File: src/rtl/instr_encoder_loader_if.sv
// instr_encoder_loader_if: field stream in, instruction-memory write bus out.
//  master: producer of field tuples and owner of the memory (drives in_*, mem_ready)
//  slave : the loader (drives in_ready, mem_we, mem_addr, mem_wdata)
interface instr_encoder_loader_if #(parameter int ADDR_W = 8) ();
  logic              in_valid;
  logic              in_ready;
  logic              in_last;
  logic [3:0]        in_opcode;
  logic [2:0]        in_rd;
  logic [2:0]        in_rs;
  logic [2:0]        in_rt;
  logic [2:0]        in_func;
  logic [5:0]        in_imm;
  logic [8:0]        in_offset;
  logic              mem_we;
  logic              mem_ready;
  logic [ADDR_W-1:0] mem_addr;
  logic [15:0]       mem_wdata;
  modport master (
    output in_valid, in_last, in_opcode, in_rd, in_rs, in_rt, in_func, in_imm, in_offset, mem_ready,
    input  in_ready, mem_we, mem_addr, mem_wdata
  );
  modport slave (
    input  in_valid, in_last, in_opcode, in_rd, in_rs, in_rt, in_func, in_imm, in_offset, mem_ready,
    output in_ready, mem_we, mem_addr, mem_wdata
  );
endinterface

File: src/rtl/instr_encoder_loader.sv
// instr_encoder_loader: packs instruction fields into 16-bit words, buffers them and writes them to instruction memory.
//  clk, reset (sync, active-high), start (pulse, IDLE only)
//  bus       : field stream (valid/ready/last) and memory write port (we/ready/addr/wdata)
//  busy      : high in LOAD and DRAIN;  done: one-cycle completion pulse
//  count     : words written since start (saturating);  addr_wrap: sticky address wrap flag
//  Optional LOADER_CHECKSUM_EN adds checksum = XOR of words written since start.
module instr_encoder_loader #(
  parameter int                DEPTH     = 4,
  parameter int                ADDR_W    = 8,
  parameter logic [ADDR_W-1:0] BASE_ADDR = '0
) (
  input  logic                clk,
  input  logic                reset,
  input  logic                start,
  instr_encoder_loader_if.slave bus,
  output logic                busy,
  output logic                done,
  output logic [ADDR_W:0]     count,
  output logic                addr_wrap
`ifdef LOADER_CHECKSUM_EN
  ,
  output logic [15:0]         checksum
`endif
);
  localparam int PW = $clog2(DEPTH);
  localparam logic [1:0] S_IDLE = 2'd0, S_LOAD = 2'd1, S_DRAIN = 2'd2, S_DONE = 2'd3;
  logic [1:0]        r_state;
  logic [15:0]       r_fifo [DEPTH];
  logic [PW-1:0]     r_wp, r_rp;
  logic [PW:0]       r_occ;
  logic [ADDR_W-1:0] r_addr;
  logic [ADDR_W:0]   r_count;
  logic              r_wrap;
  logic              w_full, w_empty, w_push, w_pop;
  logic [15:0]       w_word;
`ifdef LOADER_CHECKSUM_EN
  logic [15:0]       r_csum;
  assign checksum = r_csum;
`endif
  always_comb
    w_word = bus.in_opcode == 4'b0000 ? {bus.in_opcode, bus.in_rd, bus.in_rs, bus.in_rt, bus.in_func} :
             bus.in_opcode == 4'b0001 ? {bus.in_opcode, bus.in_offset, bus.in_func} :
                                        {bus.in_opcode, bus.in_rs, bus.in_rt, bus.in_imm};
  assign w_full        = r_occ == (PW+1)'(DEPTH);
  assign w_empty       = r_occ == '0;
  // in_ready ignores a same-cycle pop so a full FIFO never needs a bypass path
  assign bus.in_ready  = r_state == S_LOAD && !w_full;
  assign bus.mem_we    = (r_state == S_LOAD || r_state == S_DRAIN) && !w_empty;
  assign bus.mem_wdata = w_empty ? '0 : r_fifo[r_rp];
  assign bus.mem_addr  = r_addr;
  assign w_push        = bus.in_valid && bus.in_ready;
  assign w_pop         = bus.mem_we && bus.mem_ready;
  assign busy          = r_state == S_LOAD || r_state == S_DRAIN;
  assign done          = r_state == S_DONE;
  assign count         = r_count;
  assign addr_wrap     = r_wrap;
  always_ff @(posedge clk)
    if (w_push) r_fifo[r_wp] <= w_word;
  always_ff @(posedge clk) begin
    if (reset) begin
      r_state <= S_IDLE;
      r_wp    <= '0;
      r_rp    <= '0;
      r_occ   <= '0;
      r_addr  <= BASE_ADDR;
      r_count <= '0;
      r_wrap  <= 1'b0;
`ifdef LOADER_CHECKSUM_EN
      r_csum  <= '0;
`endif
    end else begin
      if (w_push) r_wp <= r_wp + 1'b1;
      if (w_pop) r_rp <= r_rp + 1'b1;
      r_occ <= r_occ + (PW+1)'(w_push) - (PW+1)'(w_pop);
      if (w_pop) begin
        r_addr <= r_addr + 1'b1;
        if (&r_addr) r_wrap <= 1'b1;
        if (!(&r_count)) r_count <= r_count + 1'b1;
`ifdef LOADER_CHECKSUM_EN
        r_csum <= r_csum ^ bus.mem_wdata;
`endif
      end
      case (r_state)
        S_IDLE:
          if (start) begin
            r_state <= S_LOAD;
            r_addr  <= BASE_ADDR;
            r_count <= '0;
            r_wrap  <= 1'b0;
`ifdef LOADER_CHECKSUM_EN
            r_csum  <= '0;
`endif
          end
        S_LOAD:  if (w_push && bus.in_last) r_state <= S_DRAIN;
        S_DRAIN: if (w_empty) r_state <= S_DONE;
        default: r_state <= S_IDLE;
      endcase
    end
  end
endmodule

File: src/flat_wrapper.sv
// flat-port wrapper written by rule: the top's interface ports become plain ports
module instr_encoder_loader_flat 
#(
  parameter int                DEPTH     = 4,
  parameter int                ADDR_W    = 8,
  parameter logic [ADDR_W-1:0] BASE_ADDR = '0
)
  (clk, reset, start, busy, done, count, addr_wrap, bus_in_valid, bus_in_last, bus_in_opcode, bus_in_rd, bus_in_rs, bus_in_rt, bus_in_func, bus_in_imm, bus_in_offset, bus_mem_ready, bus_in_ready, bus_mem_we, bus_mem_addr, bus_mem_wdata);
  instr_encoder_loader_if #(.ADDR_W(ADDR_W)) bus_i ();
  input  logic clk;
  input  logic reset;
  input  logic start;
  output logic busy;
  output logic done;
  output logic [ADDR_W:0] count;
  output logic addr_wrap;
  input wire logic [$bits(bus_i.in_valid)-1:0] bus_in_valid;
  input wire logic [$bits(bus_i.in_last)-1:0] bus_in_last;
  input wire logic [$bits(bus_i.in_opcode)-1:0] bus_in_opcode;
  input wire logic [$bits(bus_i.in_rd)-1:0] bus_in_rd;
  input wire logic [$bits(bus_i.in_rs)-1:0] bus_in_rs;
  input wire logic [$bits(bus_i.in_rt)-1:0] bus_in_rt;
  input wire logic [$bits(bus_i.in_func)-1:0] bus_in_func;
  input wire logic [$bits(bus_i.in_imm)-1:0] bus_in_imm;
  input wire logic [$bits(bus_i.in_offset)-1:0] bus_in_offset;
  input wire logic [$bits(bus_i.mem_ready)-1:0] bus_mem_ready;
  output wire logic [$bits(bus_i.in_ready)-1:0] bus_in_ready;
  output wire logic [$bits(bus_i.mem_we)-1:0] bus_mem_we;
  output wire logic [$bits(bus_i.mem_addr)-1:0] bus_mem_addr;
  output wire logic [$bits(bus_i.mem_wdata)-1:0] bus_mem_wdata;
  assign bus_i.in_valid = bus_in_valid;
  assign bus_i.in_last = bus_in_last;
  assign bus_i.in_opcode = bus_in_opcode;
  assign bus_i.in_rd = bus_in_rd;
  assign bus_i.in_rs = bus_in_rs;
  assign bus_i.in_rt = bus_in_rt;
  assign bus_i.in_func = bus_in_func;
  assign bus_i.in_imm = bus_in_imm;
  assign bus_i.in_offset = bus_in_offset;
  assign bus_i.mem_ready = bus_mem_ready;
  assign bus_in_ready = bus_i.in_ready;
  assign bus_mem_we = bus_i.mem_we;
  assign bus_mem_addr = bus_i.mem_addr;
  assign bus_mem_wdata = bus_i.mem_wdata;
  instr_encoder_loader #(.DEPTH(DEPTH), .ADDR_W(ADDR_W), .BASE_ADDR(BASE_ADDR)) u_core (.clk(clk), .reset(reset), .start(start), .bus(bus_i), .busy(busy), .done(done), .count(count), .addr_wrap(addr_wrap));
endmodule
File: config.mk
export PLATFORM = ihp-sg13g2
export DESIGN_NAME = instr_encoder_loader_flat
export DESIGN_NICKNAME = d
export VERILOG_FILES = /design/src/rtl/instr_encoder_loader_if.sv /design/src/rtl/instr_encoder_loader.sv /design/src/flat_wrapper.sv
export SDC_FILE = /design/constraint.sdc
export NUM_CORES = 1
export LEC_CHECK = 0
export BUFFER_PORTS_ARGS = -buffer_cell sg13g2_buf_2
export CORE_MARGIN = 20
export CORE_UTILIZATION = 35
export DETAILED_ROUTE_END_ITERATION = 8
export PLACE_DENSITY_LB_ADDON = 0.25
export SLEW_MARGIN = 20
export SYNTH_ARGS = -nofsm -noshare
export SYNTH_HDL_FRONTEND = slang
export SYNTH_SLANG_ARGS = --single-unit
File: constraint.sdc
create_clock -name clk -period 1.3 [get_ports clk]
set_clock_uncertainty 0.15 [all_clocks]
set_input_delay 0.195 -clock clk [delete_from_list [all_inputs] [get_ports clk]]
set_output_delay 0.195 -clock clk [all_outputs]
set_load 0.05 [all_outputs]
File: ihp-sg13g2_excerpts/config.mk
# From ihp-sg13g2/config.mk (excerpt)
# A value set with ?= is a default, which the design's own settings replace.
export DONT_USE_CELLS += \
sg13g2_lgcp_1 \
sg13g2_sighold \
sg13g2_slgcp_1 \
sg13g2_dfrbp_2
export CORE_MARGIN ?= 17.5
export PLACE_DENSITY ?= 0.65
export MIN_ROUTING_LAYER    ?= Metal2
export MAX_ROUTING_LAYER    ?= Metal5
File: ihp-sg13g2_excerpts/tech.lef
# From ihp-sg13g2/lef/sg13g2_tech.lef (excerpt)
LAYER Metal1
  TYPE ROUTING ;
  DIRECTION HORIZONTAL ;
  PITCH 0.42 ;
  WIDTH 0.16 ;
END Metal1
LAYER Metal2
  TYPE ROUTING ;
  DIRECTION VERTICAL ;
  PITCH 0.48 ;
  WIDTH 0.20 ;
END Metal2
LAYER Metal3
  TYPE ROUTING ;
  DIRECTION HORIZONTAL ;
  PITCH 0.42 ;
  WIDTH 0.20 ;
END Metal3
LAYER Metal4
  TYPE ROUTING ;
  DIRECTION VERTICAL ;
  PITCH 0.48 ;
  WIDTH 0.20 ;
END Metal4
LAYER Metal5
  TYPE ROUTING ;
  DIRECTION HORIZONTAL ;
  PITCH 0.42 ;
  WIDTH 0.20 ;
END Metal5
# From ihp-sg13g2/lef/sg13g2_stdcell.lef (excerpt)
SITE CoreSite
  CLASS CORE ;
  SIZE 0.48 BY 3.78 ;
END CoreSite
File: ihp-sg13g2_excerpts/setRC.tcl
# From ihp-sg13g2/setRC.tcl (excerpt)
# kohm/um and pF/um, for estimates until the routed wires are extracted.
set_layer_rc -layer Metal2 -resistance 2.53519E-03 -capacitance 1.69121E-04
set_layer_rc -layer Metal3 -resistance 1.54329E-03 -capacitance 1.82832E-04
set_layer_rc -layer Metal4 -resistance 6.31424E-04 -capacitance 1.66454E-04
set_layer_rc -layer Metal5 -resistance 6.84051E-04 -capacitance 8.57431E-05
set_wire_rc -signal -resistance 2.07259E-03 -capacitance 1.73072E-04
set_wire_rc -clock -resistance 2.48603E-03 -capacitance 1.44812E-04
File: ihp-sg13g2_excerpts/cells.lib
/* Excerpt of the cell library that the flow read, with its values unchanged. It holds, for a
   selection of cell families, the type with the most total area after synthesis. Some cells of the
   worst setup path after synthesis are included. Some of that path's arcs have their delay table,
   in full. Everything else is left out. */
/* ihp-sg13g2/lib/sg13g2_stdcell_typ_1p20V_25C.lib */
library (sg13g2_stdcell_typ_1p20V_25C) {
  delay_model : table_lookup;
  capacitive_load_unit (1,pf);
  leakage_power_unit : "1pW";
  time_unit : "1ns";
  voltage_unit : "1V";
  nom_temperature : 25;
  nom_voltage : 1.2;
  operating_conditions (sg13g2_stdcell_typ_1p20V_25C) {
    process : 1;
    temperature : 25;
    voltage : 1.2;
  }
  lu_table_template (TIMING_DELAY_7x7ds1) {
    variable_1 : input_net_transition;
    variable_2 : total_output_net_capacitance;
  }
  cell (sg13g2_a21oi_1) {
    area : 9.072;
    cell_leakage_power : 114.477;
    pin (Y) {
      direction : "output";
      function : "!((A1*A2)+B1)";
    }
    pin (A1) {
      direction : "input";
      capacitance : 0.00301392;
    }
    pin (A2) {
      direction : "input";
      capacitance : 0.00304949;
    }
    pin (B1) {
      direction : "input";
      capacitance : 0.00287829;
    }
  }
  cell (sg13g2_and2_1) {
    area : 9.072;
    cell_leakage_power : 137.61;
    pin (X) {
      direction : "output";
      function : "(A*B)";
    }
    pin (A) {
      direction : "input";
      capacitance : 0.00254256;
    }
    pin (B) {
      direction : "input";
      capacitance : 0.00253612;
    }
  }
  cell (sg13g2_and4_1) {
    area : 14.5152;
    pin (X) {
      direction : "output";
      function : "(A*B*C*D)";
      timing () {
        related_pin : "D";
        timing_sense : positive_unate;
        timing_type : combinational;
        cell_rise (TIMING_DELAY_7x7ds1) {
          index_1 ("0.0186, 0.0966, 0.174, 0.3294, 0.6408, 1.263, 2.5074");
          index_2 ("0.001, 0.0234, 0.039, 0.0648, 0.108, 0.18, 0.3");
          values ( \
            "0.139669, 0.222515, 0.268042, 0.340424, 0.460277, 0.659686, 0.992166", \
            "0.167619, 0.250848, 0.296248, 0.368772, 0.488779, 0.688332, 1.02136", \
            "0.188147, 0.272422, 0.317811, 0.390374, 0.51056, 0.710065, 1.04319", \
            "0.219707, 0.306693, 0.352879, 0.425586, 0.545731, 0.74549, 1.07782", \
            "0.266848, 0.358678, 0.406037, 0.478739, 0.599117, 0.799065, 1.13135", \
            "0.328531, 0.433812, 0.482444, 0.556144, 0.67682, 0.876498, 1.209", \
            "0.406744, 0.535035, 0.590055, 0.667628, 0.790693, 0.991839, 1.32368" \
          );
        }
      }
    }
    pin (A) {
      direction : "input";
      capacitance : 0.00236977;
    }
    pin (B) {
      direction : "input";
      capacitance : 0.00249579;
    }
    pin (C) {
      direction : "input";
      capacitance : 0.00249119;
    }
    pin (D) {
      direction : "input";
      capacitance : 0.00249915;
    }
  }
  cell (sg13g2_buf_2) {
    area : 9.072;
    pin (X) {
      direction : "output";
      function : "A";
      timing () {
        related_pin : "A";
        timing_sense : positive_unate;
        timing_type : combinational;
        cell_rise (TIMING_DELAY_7x7ds1) {
          index_1 ("0.0186, 0.0966, 0.174, 0.3294, 0.6408, 1.263, 2.5074");
          index_2 ("0.001, 0.0468, 0.078, 0.1296, 0.216, 0.36, 0.6");
          values ( \
            "0.0560683, 0.126202, 0.169967, 0.241918, 0.362315, 0.562233, 0.895548", \
            "0.0935084, 0.164723, 0.20844, 0.280341, 0.400506, 0.601202, 0.934418", \
            "0.117733, 0.190429, 0.234213, 0.306203, 0.42641, 0.626761, 0.960431", \
            "0.152792, 0.229717, 0.272788, 0.344359, 0.46425, 0.664215, 0.997503", \
            "0.200937, 0.287749, 0.330368, 0.401223, 0.520785, 0.719891, 1.05289", \
            "0.26609, 0.368462, 0.411913, 0.48229, 0.601108, 0.800279, 1.13212", \
            "0.354724, 0.48041, 0.528316, 0.600564, 0.719995, 0.917843, 1.24889" \
          );
        }
      }
    }
    pin (A) {
      direction : "input";
      capacitance : 0.00261926;
    }
  }
  cell (sg13g2_dfrbpq_1) {
    area : 48.9888;
    cell_leakage_power : 510.516;
    pin (Q) {
      direction : "output";
      function : "IQ";
      timing () {
        related_pin : "CLK";
        timing_sense : non_unate;
        timing_type : rising_edge;
        cell_rise (TIMING_DELAY_7x7ds1) {
          index_1 ("0.0186, 0.0966, 0.174, 0.3294, 0.6408, 1.263, 2.5074");
          index_2 ("0.001, 0.0234, 0.039, 0.0648, 0.108, 0.18, 0.3");
          values ( \
            "0.156312, 0.221556, 0.264872, 0.336742, 0.456284, 0.655461, 0.98727", \
            "0.193883, 0.259702, 0.303134, 0.374646, 0.494267, 0.693571, 1.02603", \
            "0.219552, 0.28525, 0.328671, 0.400172, 0.519756, 0.718981, 1.05283", \
            "0.258003, 0.323679, 0.367198, 0.438686, 0.558207, 0.75734, 1.0894", \
            "0.313349, 0.378983, 0.422406, 0.494019, 0.613563, 0.812697, 1.14462", \
            "0.389671, 0.455303, 0.498808, 0.570266, 0.689911, 0.889149, 1.22102", \
            "0.492522, 0.55849, 0.601935, 0.673454, 0.793027, 0.992345, 1.32417" \
          );
        }
      }
    }
    pin (CLK) {
      direction : "input";
      capacitance : 0.00276968;
    }
    pin (D) {
      direction : "input";
      capacitance : 0.00141962;
    }
    pin (RESET_B) {
      direction : "input";
      capacitance : 0.00508666;
    }
    ff (IQ,IQN) {
      clear : "RESET_B'";
      clocked_on : "CLK";
      next_state : "D";
    }
  }
  cell (sg13g2_mux2_1) {
    area : 18.144;
    cell_leakage_power : 246.339;
    pin (X) {
      direction : "output";
      function : "(!S*A0)+(S*A1)";
    }
    pin (A0) {
      direction : "input";
      capacitance : 0.00278055;
    }
    pin (A1) {
      direction : "input";
      capacitance : 0.00288461;
    }
    pin (S) {
      direction : "input";
      capacitance : 0.00505031;
    }
  }
  cell (sg13g2_nor2_1) {
    area : 7.2576;
    cell_leakage_power : 82.9235;
    pin (Y) {
      direction : "output";
      function : "!(A+B)";
    }
    pin (A) {
      direction : "input";
      capacitance : 0.00304068;
    }
    pin (B) {
      direction : "input";
      capacitance : 0.00291906;
    }
  }
}
* Use of the excerpt's cells after synthesis
** Cells by type
- dfrbpq_1 :: count 93, area of all instances 4556.0 µm²
- mux2_1 :: count 60, area of all instances 1088.6 µm²
- a21oi_1 :: count 33, area of all instances 299.4 µm²
- nor2_1 :: count 35, area of all instances 254.0 µm²
- and2_1 :: count 21, area of all instances 190.5 µm²
- and4_1 :: count 4, area of all instances 58.1 µm²
- buf_2 :: count 3, area of all instances 27.2 µm²
- other types (27) :: count 128, area of all instances 2006.7 µm²
- total :: count 377, area of all instances 8480.5 µm²

* Slew, load and delay along the worst setup path after synthesis
Ideal clock, no wire load.
** Start of the path
- Path kind :: register to register
- Launch clock arrival :: 0.0000 ns
** Arcs
- dfrbpq_1 :: timing arc CLK->Q, transitions rise->rise, input slew 0.0000 ns, output load 0.0087 pF, arc delay 0.1698 ns
- buf_8 :: timing arc A->X, transitions rise->rise, input slew 0.0467 ns, output load 0.0220 pF, arc delay 0.0778 ns
- xor2_1 :: timing arc A->X, transitions rise->rise, input slew 0.0258 ns, output load 0.0644 pF, arc delay 0.4463 ns
- and3_1 :: timing arc B->X, transitions rise->rise, input slew 0.5509 ns, output load 0.0087 pF, arc delay 0.2505 ns
- buf_8 :: timing arc A->X, transitions rise->rise, input slew 0.0654 ns, output load 0.0349 pF, arc delay 0.0920 ns
- and3_1 :: timing arc A->X, transitions rise->rise, input slew 0.0328 ns, output load 0.0027 pF, arc delay 0.1013 ns
- buf_2 :: timing arc A->X, transitions rise->rise, input slew 0.0314 ns, output load 0.0142 pF, arc delay 0.0824 ns
- and4_1 :: timing arc D->X, transitions rise->rise, input slew 0.0410 ns, output load 0.0057 pF, arc delay 0.1653 ns
- nor3_2 :: timing arc C->Y, transitions rise->fall, input slew 0.0549 ns, output load 0.0014 pF, arc delay 0.0325 ns
** End of the path
- Arrival :: 1.4179 ns
- Data required time :: 1.0257 ns
- Setup slack :: -0.3922 ns

==> reports/metrics.yaml <==
cells_and_area:
  n_fill_cell: 1314
  diodes: 0
  final_cell_mix: "93 x tiehi, 87 x dfrbpq_1, 73 x buf_2"
  num-nets-final: 644
  drive_above_1_share_pct: 27.6
  flow.area_growth_from_synthesis_pct: 34.9
  final_common_cell: "tiehi"
power:
  seq_power_share_pct: 55.5
  power_density_nw_per_um2: 704
  p_total_uw: 8060
  internal_power_uw: 6730
  leakage_uw: 0.840
  swShare_pct: 16.5
  p_sw_uw: 1330
  ir_drop_v: 0.00470
  p_clk_share_pct: 33.7
  comb_power_share_pct: 10.9
synthesis:
  yosys.area.top_type_share_pct: 53.7
  yosysSeqAreaShare_pct: 53.7
  yosysTopAreaCell: "dfrbpq_1"
  yosysUniqueCellTypes: 34
  ys_seq_elements: 93
  yosys_warnings: 1
  syn_area_per_cell_um2: 22.5
  synth_area_leaders: "dfrbpq_1 54%, mux2_1 13%, mux4_1 7.2%"
  syn_inst: 377
  synth.cell_area_um2: 8480
floorplan:
  die_width_um: 196
  ios: 75
  start_util_pct: 36.2
  die_height_um: 196
  row_count: 40
  fp.coreArea_um2: 23400
  n_tap_cell: 0
  die_area_um2: 38300
routing:
  drcViolationCount: 0
  wire_per_inst_um: 25.4
  drtIter0Drc: 95
  wirelength_mm: 15.4
  viasPerCell: 5.29
  drtAntennaViolNets: 0
  top_layer_used: "Metal4"
  first_pass_iters: 4
  wl_metal2_mm: 8.71
  vias: 3217
  metal4_length_um: 88
  metal3WireLength_mm: 6.62
sta:
  setup_viol: 17
  hold_ws_ns: 0.0451
  slew_headroom_pct: 90.3
  grt_setup_unrepaired: "true"
  drv_slew: 0
  fanout_violations: 1
  setup_tns_ns: -1.86
  worst_slew_pin_slew_ns: 0.244
  period_needed_ns: 1.43
  fmax_mhz: 697
  finalCritPeriodShare_pct: 110
  report.final.hold_viol_count: 0
  worst_slack_ns: -0.134
critical_path:
  path_buf_inv: 2
  path_cells: "buf_16, mux4_1, and2_2, buf_8"
  critical_path.max_fanout: 7
  slowest_delay_ns: 0.24
  crit_family: "flip-flops"
  path_class: "flip-flop to primary output"
  end_kind: "primary output"
  start_kind: "flip-flop"
  critPathSlowestCell: "dfrbpq_2"
  cp.required_ns: 0.95
  cp.arrival_ns: 1.09
clock_tree:
  clock_latency_ns: 0.30
  numCtsBuffers: 17
  cts-root-buf: "buf_8"
  h-tree-depth: 4
  clock_sinks: 93
  cts_buffer_depth: 2
  cts_tree: "built"
  path_clk_slew_ns: 0.03
run_status:
  violations: "max-fanout violations, negative setup slack"
  status: "complete, but fails checks"
flow_run:
  cap_violations: 0
grt:
  track_usage_pct: 5.52
  grt_max_degree: 17
  grt_antenna_before_repair: 0
  first_global_vias: 3542
  grt.overflow.total: 0
  grt_pass1_wl_mm: 23.9
placement:
  place_ws_ns: -0.102
  globalplace.congestion: 0.532
  numPortBuffers: 74
  hpwl_mm: 11.9
hold_path:
  hp-class: "input port to flip-flop"
==> power by group through the flow <==
stage               Sequential (uW)  Combinational (uW)  Clock, uW
floorplan                      4450                 593          0
global placement               4500                 757          0
detailed placement             4500                 764          0
CTS                            4470                 840       2760
global route                   4490                 949       2860
finish                         4470                 877       2710
==> metal layers <==
layer	global-route usage, %	up-vias
Metal1	-	1791
Metal5	0	-
Metal4	0	0
Metal2	13.8	1405
Metal3	8.81	21
==> synth_stat cells (all sizes together) <==
library cell and count:
a21o 2, nor3 9, mux2 68, nor4 1, xor2 8, nand3 9
dfrbpq 93, or3 1, nand4 2, nand3b 3, and2 21, buf 28
inv 3, nand2 9, mux4 16, and4 4, and3 10, nor2 36
xnor2 4, tiehi 1, or2 1, nand2b 4, nor2b 9, o21ai 1
a21oi 34
==> kinds of logic after synthesis <==
family          after synthesis  synth area share [%]
xor+xnor                     12                  2.05
mux                          84                  21.9
buf+inv                      31                  5.26
compound gates               37                  4.11
other cells                   1                0.0856
flops                        93                  53.7
simple gates                119                  12.9
==> worst min-delay path: cells and delay by family <==
kind	cells	cell delay, ns
buffers and inverters	1	0.06
AND/OR/NAND/NOR	1	0.06
AO/OA/AOI/OAI	1	0.15
==> flip-flops by register name (all words and copies together) (netlist names), named ones only <==
name and count:
u_core.count 9, u_core.r_state 2, u_core.bus.mem_addr 8, u_core.addr_wrap 1, u_core.r_rp 2, u_core.r_fifo 64, u_core.r_occ 3, u_core.r_wp 2
==> final cells by class <==
cell class | count | area (um^2) | share of cell area [%]
clock buffer | 17 | 749 | 6.55
clock inverter | 3 | 16.3 | 0.143
inverter | 3 | 16.3 | 0.143
multi-input combinational | 252 | 3520 | 30.8
sequential | 93 | 4570 | 39.9
tie | 93 | 675 | 5.90
timing repair buffer | 147 | 1900 | 16.6
==> path summary, 6_finish.rpt <==
kind / from / end / slack, ns / cells after the start
worst max-delay path: flip-flop / bus_mem_wdata[12] / -0.13 / 4
worst min-delay path: start / u_core.bus.mem_addr[0] / 0.05 / 3
worst max register to register: u_core.r_state[1] / u_core.r_fifo[0][9] / 0 / 8
worst min register to register: u_core.addr_wrap / u_core.addr_wrap / 0.14 / 2
==> stage by stage <==
stage | instances | utilization [%] | instance area (um^2)
2_1_floorplan | 469 | - | 9170
3_3_place_gp | 573 | 42.7 | 10000
3_5_place_dp | 573 | 42.7 | 10000
4_1_cts | 599 | 47.5 | 11100
5_1_grt | 608 | 48.8 | 11400
6_report | 608 | 48.8 | 11400
==> what timing repair did <==
action | CTS | global route
endpoints found under the setup margin | 20 | 82
endpoints found under the hold margin | 2 | 0
setup buffers | 4 | 9
gates resized for setup | 46 | 36
pin swaps | 6 | 11
hold buffers | 2 | 0
Power figures use the tool's default switching activity.
